==> src/rtl/imem_loader.sv <==
// Instruction memory loader: takes a byte stream (2-byte big-endian word count, then
// 4 bytes per word, MSB first), writes the assembled words from address 0 and holds
// the CPU in reset until a load completes successfully.
// Optional feature: define IMEM_LOADER_CSUM_EN to require a trailing XOR checksum byte.
module imem_loader #(
  parameter int unsigned MAX_WORDS = 256,
  parameter int unsigned ADDR_W    = 16
) (
  input  logic              clk,
  input  logic              rst,
  input  logic              start,
  input  logic [7:0]        in_data,
  input  logic              in_valid,
  output logic              in_ready,
  output logic              we,
  output logic [ADDR_W-1:0] wa,
  output logic [31:0]       wd,
  output logic              busy,
  output logic              done,
  output logic              err,
  output logic              cpu_rst
);

  typedef enum logic [2:0] {
    StIdle,
    StHdrHi,
    StHdrLo,
    StData,
    StWrite,
    StDone,
    StErr
`ifdef IMEM_LOADER_CSUM_EN
    , StCsum
`endif
  } state_e;

  state_e            state_q;
  logic [15:0]       n_q;
  logic [15:0]       idx_q;
  logic [1:0]        cnt_q;
  logic [23:0]       asm_q;
  logic              in_ready_q;
  logic              we_q;
  logic [ADDR_W-1:0] wa_q;
  logic [31:0]       wd_q;
  logic              busy_q;
  logic              done_q;
  logic              err_q;
  logic              cpu_rst_q;
`ifdef IMEM_LOADER_CSUM_EN
  logic [7:0]        csum_q;
`endif

  logic        xfer;
  logic [15:0] idx_inc;
  logic [15:0] n_full;

  // Handshake qualifier and helper values used by the FSM.
  always_comb begin
    xfer    = in_valid && in_ready_q;
    idx_inc = idx_q + 16'd1;
    n_full  = {n_q[15:8], in_data};
  end

  // Loader FSM; every output is a register updated together with the state.
  always_ff @(posedge clk) begin
    if (rst) begin
      state_q    <= StIdle;
      n_q        <= '0;
      idx_q      <= '0;
      cnt_q      <= '0;
      asm_q      <= '0;
      in_ready_q <= 1'b0;
      we_q       <= 1'b0;
      wa_q       <= '0;
      wd_q       <= '0;
      busy_q     <= 1'b0;
      done_q     <= 1'b0;
      err_q      <= 1'b0;
      cpu_rst_q  <= 1'b1;
`ifdef IMEM_LOADER_CSUM_EN
      csum_q     <= '0;
`endif
    end else begin
      we_q <= 1'b0;
`ifdef IMEM_LOADER_CSUM_EN
      if (xfer) csum_q <= csum_q ^ in_data;
`endif
      case (state_q)
        StIdle, StDone, StErr: begin
          if (start) begin
            state_q    <= StHdrHi;
            done_q     <= 1'b0;
            err_q      <= 1'b0;
            busy_q     <= 1'b1;
            cpu_rst_q  <= 1'b1;
            idx_q      <= '0;
            cnt_q      <= '0;
            in_ready_q <= 1'b1;
`ifdef IMEM_LOADER_CSUM_EN
            csum_q     <= '0;
`endif
          end
        end
        StHdrHi: begin
          if (xfer) begin
            n_q[15:8] <= in_data;
            state_q   <= StHdrLo;
          end
        end
        StHdrLo: begin
          if (xfer) begin
            n_q[7:0] <= in_data;
            if (n_full == 16'd0) begin
`ifdef IMEM_LOADER_CSUM_EN
              state_q    <= StCsum;
`else
              state_q    <= StDone;
              in_ready_q <= 1'b0;
              busy_q     <= 1'b0;
              done_q     <= 1'b1;
              cpu_rst_q  <= 1'b0;
`endif
            end else if (32'(n_full) > MAX_WORDS) begin
              state_q    <= StErr;
              in_ready_q <= 1'b0;
              busy_q     <= 1'b0;
              err_q      <= 1'b1;
            end else begin
              state_q <= StData;
            end
          end
        end
        StData: begin
          if (xfer) begin
            asm_q <= {asm_q[15:0], in_data};
            if (cnt_q == 2'd3) begin
              // Fourth byte: present the write during the following (WRITE) cycle.
              cnt_q      <= '0;
              we_q       <= 1'b1;
              wa_q       <= ADDR_W'(idx_q);
              wd_q       <= {asm_q, in_data};
              in_ready_q <= 1'b0;
              state_q    <= StWrite;
            end else begin
              cnt_q <= cnt_q + 2'd1;
            end
          end
        end
        StWrite: begin
          idx_q <= idx_inc;
          if (idx_inc == n_q) begin
`ifdef IMEM_LOADER_CSUM_EN
            state_q    <= StCsum;
            in_ready_q <= 1'b1;
`else
            state_q    <= StDone;
            busy_q     <= 1'b0;
            done_q     <= 1'b1;
            cpu_rst_q  <= 1'b0;
`endif
          end else begin
            state_q    <= StData;
            in_ready_q <= 1'b1;
          end
        end
`ifdef IMEM_LOADER_CSUM_EN
        StCsum: begin
          if (xfer) begin
            in_ready_q <= 1'b0;
            busy_q     <= 1'b0;
            if ((csum_q ^ in_data) == 8'h00) begin
              state_q   <= StDone;
              done_q    <= 1'b1;
              cpu_rst_q <= 1'b0;
            end else begin
              state_q <= StErr;
              err_q   <= 1'b1;
            end
          end
        end
`endif
        default: state_q <= StIdle;
      endcase
    end
  end

  assign in_ready = in_ready_q;
  assign we       = we_q;
  assign wa       = wa_q;
  assign wd       = wd_q;
  assign busy     = busy_q;
  assign done     = done_q;
  assign err      = err_q;
  assign cpu_rst  = cpu_rst_q;

endmodule
==> config.mk <==
export PLATFORM = asap7
export DESIGN_NAME = imem_loader
export DESIGN_NICKNAME = d
export VERILOG_FILES = /design/src/rtl/imem_loader.sv
export SDC_FILE = /design/constraint.sdc
export NUM_CORES = 1
export LEC_CHECK = 0
export BUFFER_PORTS_ARGS = -buffer_cell BUFx4_ASAP7_75t_R
export CORE_MARGIN = 3
export CORE_UTILIZATION = 59
export CORNER = TC
export CTS_CLUSTER_SIZE = 12
export DETAILED_ROUTE_END_ITERATION = 12
export HOLD_SLACK_MARGIN = 2.0
export PLACE_DENSITY = 0.79
export SETUP_SLACK_MARGIN = 2.0
export SKIP_LAST_GASP = 1
export SLEW_MARGIN = 20
export SYNTH_ARGS = -nofsm -noshare
export SYNTH_HDL_FRONTEND = slang
export SYNTH_SLANG_ARGS = --single-unit
export TNS_END_PERCENT = 100
==> constraint.sdc <==
# times in ps, capacitances in fF
create_clock -name clk -period 415 [get_ports clk]
set_input_delay 41.5 -clock clk [delete_from_list [all_inputs] [get_ports clk]]
set_output_delay 41.5 -clock clk [all_outputs]
set_load 1 [all_outputs]
==> flow_metrics.tcl, run 1 <==
set metrics [dict create \
    numCtsBuffers 17 \
    initial_core_util_pct 61.3 \
    p_leak_nw 101 \
    r2r-end "state_q[2]" \
    netlist_area_um2 81.1 \
    grt_overflow 0 \
    grt_pass1_wl_mm 2.69 \
    final_hold_viol_count 0 \
    postCtsSetupBuffers 0 \
    final_common_cell "DFFHQNx1" \
    post_cts_resized 0 \
    endpoint_kind "flip-flop" \
    reg2reg_depth 7 \
    yosys_warnings 1 \
    crit_slowest_cell "OR4x1" \
    gp_congestion 0.584 \
    die_x_um 17.7 \
    grt_max_degree 62 \
    yosysSeqAreaShare_pct 41.4 \
    hp-class "input pin to flip-flop" \
    setup_viol 0 \
    syn_inst 645 \
    worstPathRequired_ps 483 \
    clk_pin_slew_ps 13 \
    min_period_over_period_pct 90.2 \
    hp-start "rst" \
    outcome "complete, no violations" \
    cp_max_fo 8 \
    cts_tree "built" \
    ys_seq_elements 115 \
    drc_errors 0 \
    crit_type "flip-flop to flip-flop" \
    htree_num_levels 4 \
    critical_path.startpoint_type "flip-flop" \
    finClkSkew_ps 5.40 \
    num_io_pins 66 \
    arrival_ps 442 \
    cts_hold_buf 1 \
    grt_pass1_vias 5330 \
    grt_usage_pct 6.57 \
    vdd_drop_max_mv 5.40 \
    viasPerCell 7.35 \
    maxSlewViolCount 0 \
    syn_nets 657 \
    die_y_um 17.7 \
    place_hpwl_mm 1.24 \
    row_count 42 \
    critPathTopFamily "simple AND/OR/NAND/NOR gates" \
    synthArstFlopShare_pct 0 \
    dieArea_um2 314 \
    avgRoutedWirePerCell_um 2.17 \
    dp_cells 759 \
    pre_cts_ws_ps 44.2 \
    drive_above_1_share_pct 37.2 \
    tightest_slew_ps 153 \
    nets 715 \
    ant_nets 0 \
    synth.distinct_cells 34 \
    drt_iter0_markers 182 \
    cp_slowest_stage_delay_ps 71 \
    cts_buffer_depth 2 \
    stdcell_count 799 \
    p_per_area_nw_per_um2 10700 \
    ff2ff_setup_slack_ps 41 \
    finalPower_mw 1.01 \
    hold_path_end "idx_q[10]" \
    coreArea_um2 132 \
    tns_ps 0 \
    port_buffers 65 \
    cap_violations 0 \
    first_pass_iters 4 \
    slew_headroom_pct 52.1 \
    hold-path-cell-count 3 \
    clock_latency_ps 83 \
    rsz0062_at_grt "false" \
    avgSynthCellArea_um2 0.126 \
    r2r_start "idx_q[8]" \
    fmax_ghz 2.67 \
    period_needed_ps 374 \
    cts-root-buf "BUFx4" \
    area_growth_pct 16.3 \
    antenna_cells 0 \
    synth_top_flop_cell "DFFHQNx1" \
    setup_ws_ps 40.7 \
    critPathMostFrequentCell "OR4x1" \
    cts_num_sinks 115 \
    final_cell_mix "DFFHQNx1 (115), INVx1 (106), OA211x2 (91), AO21x1 (71), BUFx4 (66)" \
    worst-path-buf-inv 0 \
    drt_wl_total_mm 1.74 \
    worstPathCellList "OR4x1 -> OR4x1 -> OAI21x1 -> AO211x2 -> AND4x1 -> AND3x1 -> OA211x2" \
    vias 5870 \
]
==> flip-flops by register name, indices dropped and copies added, names as in the netlist <==
register	count
cnt_q	2
err	1
state_q	3
n_q	16
wa	16
cpu_rst	1
asm_q	24
we	1
in_ready	1
idx_q	16
busy	1
wd	32
done	1
==> metal layers <==
metal	GRT usage [%]	wire [um]	share of wire [%]	up-vias
M1	-	-	-	2313
M7	0	0	0	-
M4	3.44	242	14	47
M2	14.4	644	37	3100
M5	1.81	38	2.2	0
M6	0	0	0	0
M3	12.4	810	47	410
==> worst max-delay path by stage <==
stage,from,endpoint,cells past startpoint
after floorplan,idx_q[1],state_q[2],9
after global placement,idx_q[4],state_q[2],7
after detailed placement,idx_q[8],state_q[2],7
after CTS,idx_q[8],state_q[2],7
after global routing,idx_q[8],state_q[2],7
final,idx_q[8],state_q[2],7
==> cell families (layout without fill, tap and decap cells) <==
group / count (synthesis) / in the layout / share of synthesized area (%)
AOI/OAI and AO/OA: 203 / 203 / 27.2
buffers and inverters: 158 / 228 / 10.6
DFF: 115 / 115 / 41.4
and+or+nand+nor: 149 / 149 / 16.8
xor gates and xnor gates: 20 / 20 / 3.97
==> stage by stage <==
step	hold WS [ps]	utilization, %	area, um2
floorplan	50.7	-	81.1
global placement	54.9	66.3	87.7
detailed placement	53.7	66.3	87.7
CTS	2.46	70.9	93.8
global route	12.3	71.3	94.3
finish	16.2	71.3	94.3
==> where the power goes <==
part	internal, mW	switching (mW)
sequential	0.362	0.0205
clock	0.289	0.138
combinational	0.0943	0.108
==> cells in the mapped netlist (2+ instances only) <==
cell type | instances | share of area [%]
XNOR2x2 | 16 | 3.2
OA211x2 | 91 | 13
AO221x1 | 3 | 0.54
OR5x1 | 3 | 0.43
NOR3x1 | 4 | 0.79
AOI221x1 | 3 | 0.76
AO21x1 | 71 | 7.7
BUFx6f | 2 | 0.36
NAND2x1 | 46 | 5.0
BUFx3 | 3 | 0.32
OR4x1 | 9 | 1.1
XOR2x2 | 3 | 0.59
DFFHQNx1 | 115 | 41
AND2x2 | 7 | 0.76
OAI21x1 | 4 | 0.58
AND3x1 | 14 | 1.5
INVx1 | 107 | 5.8
AO32x1 | 3 | 0.43
BUFx2 | 45 | 4.0
AND4x1 | 6 | 0.76
AOI21x1 | 12 | 1.7
NOR2x1 | 15 | 1.6
OR3x1 | 31 | 3.3
OR2x2 | 13 | 1.4
OA21x2 | 10 | 1.3
==> worst register-to-register path, delay by kind of cell, from the launching register on <==
family             cells  stage delay [ps]
and+or+nand+nor        4              206
AOI/OAI and AO/OA      3               86
DFF                    1               68
==> area by class of cell <==
type | instances | area [um2]
multi-input cells | 372 | 38.9
inverters | 107 | 4.69
well taps | 84 | 2.45
flip-flops and latches | 115 | 33.5
clock inverters | 3 | 0.248
fillers | 706 | 37.9
repair buffers | 90 | 8.75
clock buffers | 28 | 5.74
Note: power is estimated with default switching activity, not from simulation.
==> run 2: changes to the inputs <==
--- a/config.mk
+++ b/config.mk
@@ -7,12 +7,12 @@
 export LEC_CHECK = 0
 export BUFFER_PORTS_ARGS = -buffer_cell BUFx4_ASAP7_75t_R
 export CORE_MARGIN = 3
-export CORE_UTILIZATION = 59
+export CORE_UTILIZATION = 57
 export CORNER = TC
 export CTS_CLUSTER_SIZE = 12
 export DETAILED_ROUTE_END_ITERATION = 12
 export HOLD_SLACK_MARGIN = 2.0
-export PLACE_DENSITY = 0.79
+export PLACE_DENSITY = 0.77
 export SETUP_SLACK_MARGIN = 2.0
 export SKIP_LAST_GASP = 1
 export SLEW_MARGIN = 20
==> flow_metrics.tcl, run 2 (synthesis gave the netlist of run 1 again) <==
set metrics [dict create \
    outcome "complete, no violations" \
    slew_headroom_pct 40.9 \
    maxSlewViolCount 0 \
    cp_slowest_stage_delay_ps 71 \
    arrival_ps 441 \
    r2r_start "idx_q[8]" \
    p_leak_nw 102 \
    seq_area_um2 33.5 \
    vias 5925 \
    cp_max_fo 8 \
    die_y_um 17.9 \
    htree_num_levels 4 \
    endpoint_kind "flip-flop" \
    nFillCells 709 \
    drive_above_1_share_pct 37.2 \
    cts_hold_buf 1 \
    crit_type "flip-flop to flip-flop" \
    numCtsBuffers 17 \
    vdd_drop_max_mv 5.86 \
    cts-root-buf "BUFx4" \
    worstPathCellList "OR4x1 -> OR4x1 -> OAI21x1 -> AO211x2 -> AND4x1 -> AND3x1 -> OA211x2" \
    grt_max_degree 75 \
    drt_iter0_markers 236 \
    dp_cells 760 \
    area_growth_pct 17.0 \
    first_pass_iters 4 \
    num_io_pins 66 \
    postCtsSetupBuffers 0 \
    gp_congestion 0.558 \
    multiInputGateArea_um2 38.9 \
    place_hpwl_mm 1.24 \
    row_count 43 \
    final_common_cell "DFFHQNx1" \
    initial_core_util_pct 58.8 \
    port_buffers 65 \
    cap_violations 0 \
    cts_tree "built" \
    p_per_area_nw_per_um2 11000 \
    cts_num_sinks 115 \
    worst-path-buf-inv 0 \
    dieArea_um2 321 \
    fmax_ghz 2.68 \
    critical_path.startpoint_type "flip-flop" \
    hp-start "rst" \
    hold-path-cell-count 3 \
    worstPathRequired_ps 483 \
    finClkSkew_ps 4.92 \
    viasPerCell 7.40 \
    crit_slowest_cell "OR4x1" \
    ff2ff_setup_slack_ps 42 \
    clk_pin_slew_ps 14 \
    tns_ps 0 \
    hp-class "input pin to flip-flop" \
    hold_path_end "idx_q[9]" \
    rsz0062_at_grt "false" \
    utilization_pct 68.8 \
    min_period_over_period_pct 89.9 \
    grt_usage_pct 6.46 \
    drc_errors 0 \
    critPathTopFamily "simple AND/OR/NAND/NOR gates" \
    tightest_slew_ps 189 \
    cts_buffer_depth 2 \
    final_cell_mix "DFFHQNx1 (115), INVx1 (106), OA211x2 (91), AO21x1 (71), BUFx4 (66)" \
    stdcell_count 801 \
    post_cts_resized 0 \
    grt_pass1_vias 5323 \
    reg2reg_depth 7 \
    drt_wl_total_mm 1.74 \
    period_needed_ps 373 \
    coreArea_um2 138 \
    setup_viol 0 \
    nets 714 \
    critPathMostFrequentCell "OR4x1" \
    largest_register_ffs 32 \
    die_x_um 17.9 \
    final_hold_viol_count 0 \
    clock_latency_ps 83 \
    grt_pass1_wl_mm 2.70 \
    grt_overflow 0 \
    ant_nets 0 \
    antenna_cells 0 \
    r2r-end "state_q[2]" \
    avgRoutedWirePerCell_um 2.17 \
]
-- run 2: report_power, final --
| part | total [mW] | switching (mW) | internal, mW |
|---|---|---|---|
| Combinational | 0.200 | 0.106 | 0.0945 |
| Clock | 0.458 | 0.146 | 0.312 |
| Sequential | 0.383 | 0.0205 | 0.362 |
| Total | 1.04 | 0.272 | 0.768 |
-- run 2: stage by stage --
stage | area, um2 | power (mW) | setup slack (ps) | hold slack (ps)
after floorplan | 81.1 | 0.555 | 58.8 | 50.7
after global placement | 87.7 | 0.587 | 50.9 | 55.4
after detailed placement | 87.7 | 0.589 | 44.9 | 53.7
after CTS | 94.3 | 1.04 | 45.2 | 2.60
after global routing | 94.9 | 1.06 | 35.3 | 11.8
final | 94.9 | 1.04 | 42.1 | 16.3
-- run 2: final cells by class --
type                    instances  area share, %
flip-flops and latches        115           35.3
clock inverters                 5          0.492
inverters                     107           4.95
well taps                      86           2.64
repair buffers                 89           9.19
clock buffers                  27           6.36
multi-input cells             372           41.0
-- run 2: worst reg2reg max path: cells and delay by family, from the launching register on --
family / cells / stage delay (ps)
compound gates: 3 / 87
flops: 1 / 69
simple gates: 4 / 204
-- run 2: layer usage --
metal	routed length, um	global-route usage, %
M7	0	0
M6	0	0
M5	31	1.60
M4	240	3.72
M3	823	12.3
M2	639	13.9
-- run 2: how the worst max path moves through the flow --
stage	from	to	slack (ps)	depth (start not counted)
6_report	idx_q[8]	state_q[2]	42	7
5_1_grt	idx_q[8]	state_q[2]	35	7
4_1_cts	idx_q[4]	state_q[2]	45	7
3_5_place_dp	idx_q[8]	state_q[2]	45	7
3_3_place_gp	idx_q[4]	state_q[2]	51	7
2_1_floorplan	idx_q[1]	state_q[2]	59	9
==> run 3: changes to the inputs <==
--- a/config.mk
+++ b/config.mk
@@ -13,7 +13,6 @@
 export DETAILED_ROUTE_END_ITERATION = 12
 export HOLD_SLACK_MARGIN = 2.0
 export PLACE_DENSITY = 0.77
-export SETUP_SLACK_MARGIN = 2.0
 export SKIP_LAST_GASP = 1
 export SLEW_MARGIN = 20
 export SYNTH_ARGS = -nofsm -noshare
==> constraint.sdc (replaced) <==
# times in ps, capacitances in fF
create_clock -name clk -period 415 [get_ports clk]
set_input_delay 20.75 -clock clk [delete_from_list [all_inputs] [get_ports clk]]
set_output_delay 20.75 -clock clk [all_outputs]
set_load 1 [all_outputs]
==> flow_metrics.tcl, run 3 (synthesis gave the netlist of run 1 again) <==
set metrics [dict create \
    outcome "complete, no violations" \
    grt_max_degree 75 \
    maxSlewViolCount 0 \
    final_hold_viol_count 0 \
    ff2ff_setup_slack_ps 45 \
    grt_pass1_vias 5292 \
    utilization_pct 68.3 \
    r2r_start "idx_q[4]" \
    post_cts_resized 0 \
    endpoint_kind "flip-flop" \
    final_cell_area_um2 94.2 \
    drc_errors 0 \
    port_buffers 65 \
    r2r-end "state_q[2]" \
    hold-path-cell-count 5 \
    crit_type "flip-flop to flip-flop" \
    cts_buffer_depth 2 \
    tightest_slew_ps 204 \
    cts_tree "built" \
    coreArea_um2 138 \
    antenna_cells 0 \
    hold_path_end "idx_q[8]" \
    grt_overflow 0 \
    rsz0062_at_grt "false" \
    hp-class "input pin to flip-flop" \
    fmax_ghz 2.70 \
    avgRoutedWirePerCell_um 2.21 \
    reg2reg_depth 7 \
    place_hpwl_mm 1.23 \
    first_pass_iters 4 \
    finClkSkew_ps 6.00 \
    nets 724 \
    vdd_drop_max_mv 4.77 \
    cts_num_sinks 115 \
    critical_path.startpoint_type "flip-flop" \
    clk_pin_slew_ps 14 \
    gp_congestion 0.562 \
    final_cell_mix "DFFHQNx1 (115), INVx1 (106), OA211x2 (91), AO21x1 (71), BUFx4 (66)" \
    grt_usage_pct 6.67 \
    period_needed_ps 370 \
    cap_violations 0 \
    area_growth_pct 16.2 \
    p_per_area_nw_per_um2 10100 \
    drt_wl_total_mm 1.79 \
    numCtsBuffers 17 \
    viasPerCell 7.45 \
    die_x_um 17.9 \
    vias 6038 \
    grt_pass1_wl_mm 2.76 \
    slew_headroom_pct 36.1 \
    cts-root-buf "BUFx4" \
    tns_ps 0 \
    place_area_um2 87.7 \
    cp_max_fo 8 \
    dieArea_um2 321 \
    setup_viol 0 \
    ant_nets 0 \
    die_y_um 17.9 \
    drive_above_1_share_pct 38.1 \
    initial_core_util_pct 58.8 \
    drt_iter0_markers 226 \
    final_common_cell "DFFHQNx1" \
    htree_num_levels 4 \
    min_period_over_period_pct 89.3 \
    arrival_ps 438 \
    hp-start "rst" \
    worstPathRequired_ps 483 \
    row_count 43 \
    largest_register_ffs 32 \
    p_leak_nw 100 \
    clock_latency_ps 84 \
    num_io_pins 66 \
]
[run 3: cell count changes in the layout (fill, tap and decap cells not counted), sizes merged]
cell / previous run / this run
INV: 112 / 113
BUF: 116 / 125
[run 3: metrics by stage]
| step | instances | worst slack [ps] | total power, mW | hold WS [ps] |
|---|---|---|---|---|
| after floorplan | 645 | 58.8 | 0.555 | 40.2 |
| after global placement | 759 | 50.8 | 0.588 | 54.5 |
| after detailed placement | 759 | 46.3 | 0.590 | 55.6 |
| after CTS | 811 | 46.3 | 0.949 | 2.67 |
| after global routing | 811 | 36.6 | 0.972 | 2.05 |
| final | 811 | 44.5 | 0.950 | 6.53 |
[run 3: critical path, stage by stage (launching register included)]
cell and delay (ps):
DFFHQNx1 72, OR5x1 62, OR4x1 65, OAI21x1 21, AO211x2 33, AND4x1 36, AND3x1 32, OA211x2 30
[run 3: how the worst max path moves through the flow]
stage	from	endpoint	slack, ps
floorplan	idx_q[1]	state_q[2]	59
detailed placement	idx_q[8]	state_q[2]	46
global route	idx_q[8]	done	37
finish	idx_q[4]	state_q[2]	45
global placement	idx_q[4]	state_q[2]	51
CTS	idx_q[4]	state_q[2]	46
[run 3: layout make-up]
type                       instances  area [um2]
clock buffer                      26        4.56
clock inverter                     6       0.496
fill                             715        43.7
inverter                         107        4.69
multi-input combinational        372        38.9
sequential                       115        33.5
tap                               86        2.51
timing repair buffer              99        9.49
[run 3: layer usage]
layer | vias up | global-route usage (%) | wire length (um)
M1 | 2331 | - | -
M2 | 3171 | 14.4 | 637
M3 | 471 | 13.0 | 846
M4 | 65 | 3.20 | 270
M5 | 0 | 1.77 | 40
M6 | 0 | 0 | 0
M7 | - | 0 | 0
[run 3: where the power goes]
part	switching, mW	internal (mW)	total (mW)
sequential	0.0205	0.362	0.383
clock	0.138	0.225	0.363
combinational	0.109	0.0959	0.205
[run 3: timing repair]
item	4_1_cts	5_1_grt
endpoints found under the setup margin	0	0
hold endpoints to repair	43	0
setup buffers	0	0
hold buffers	20	0
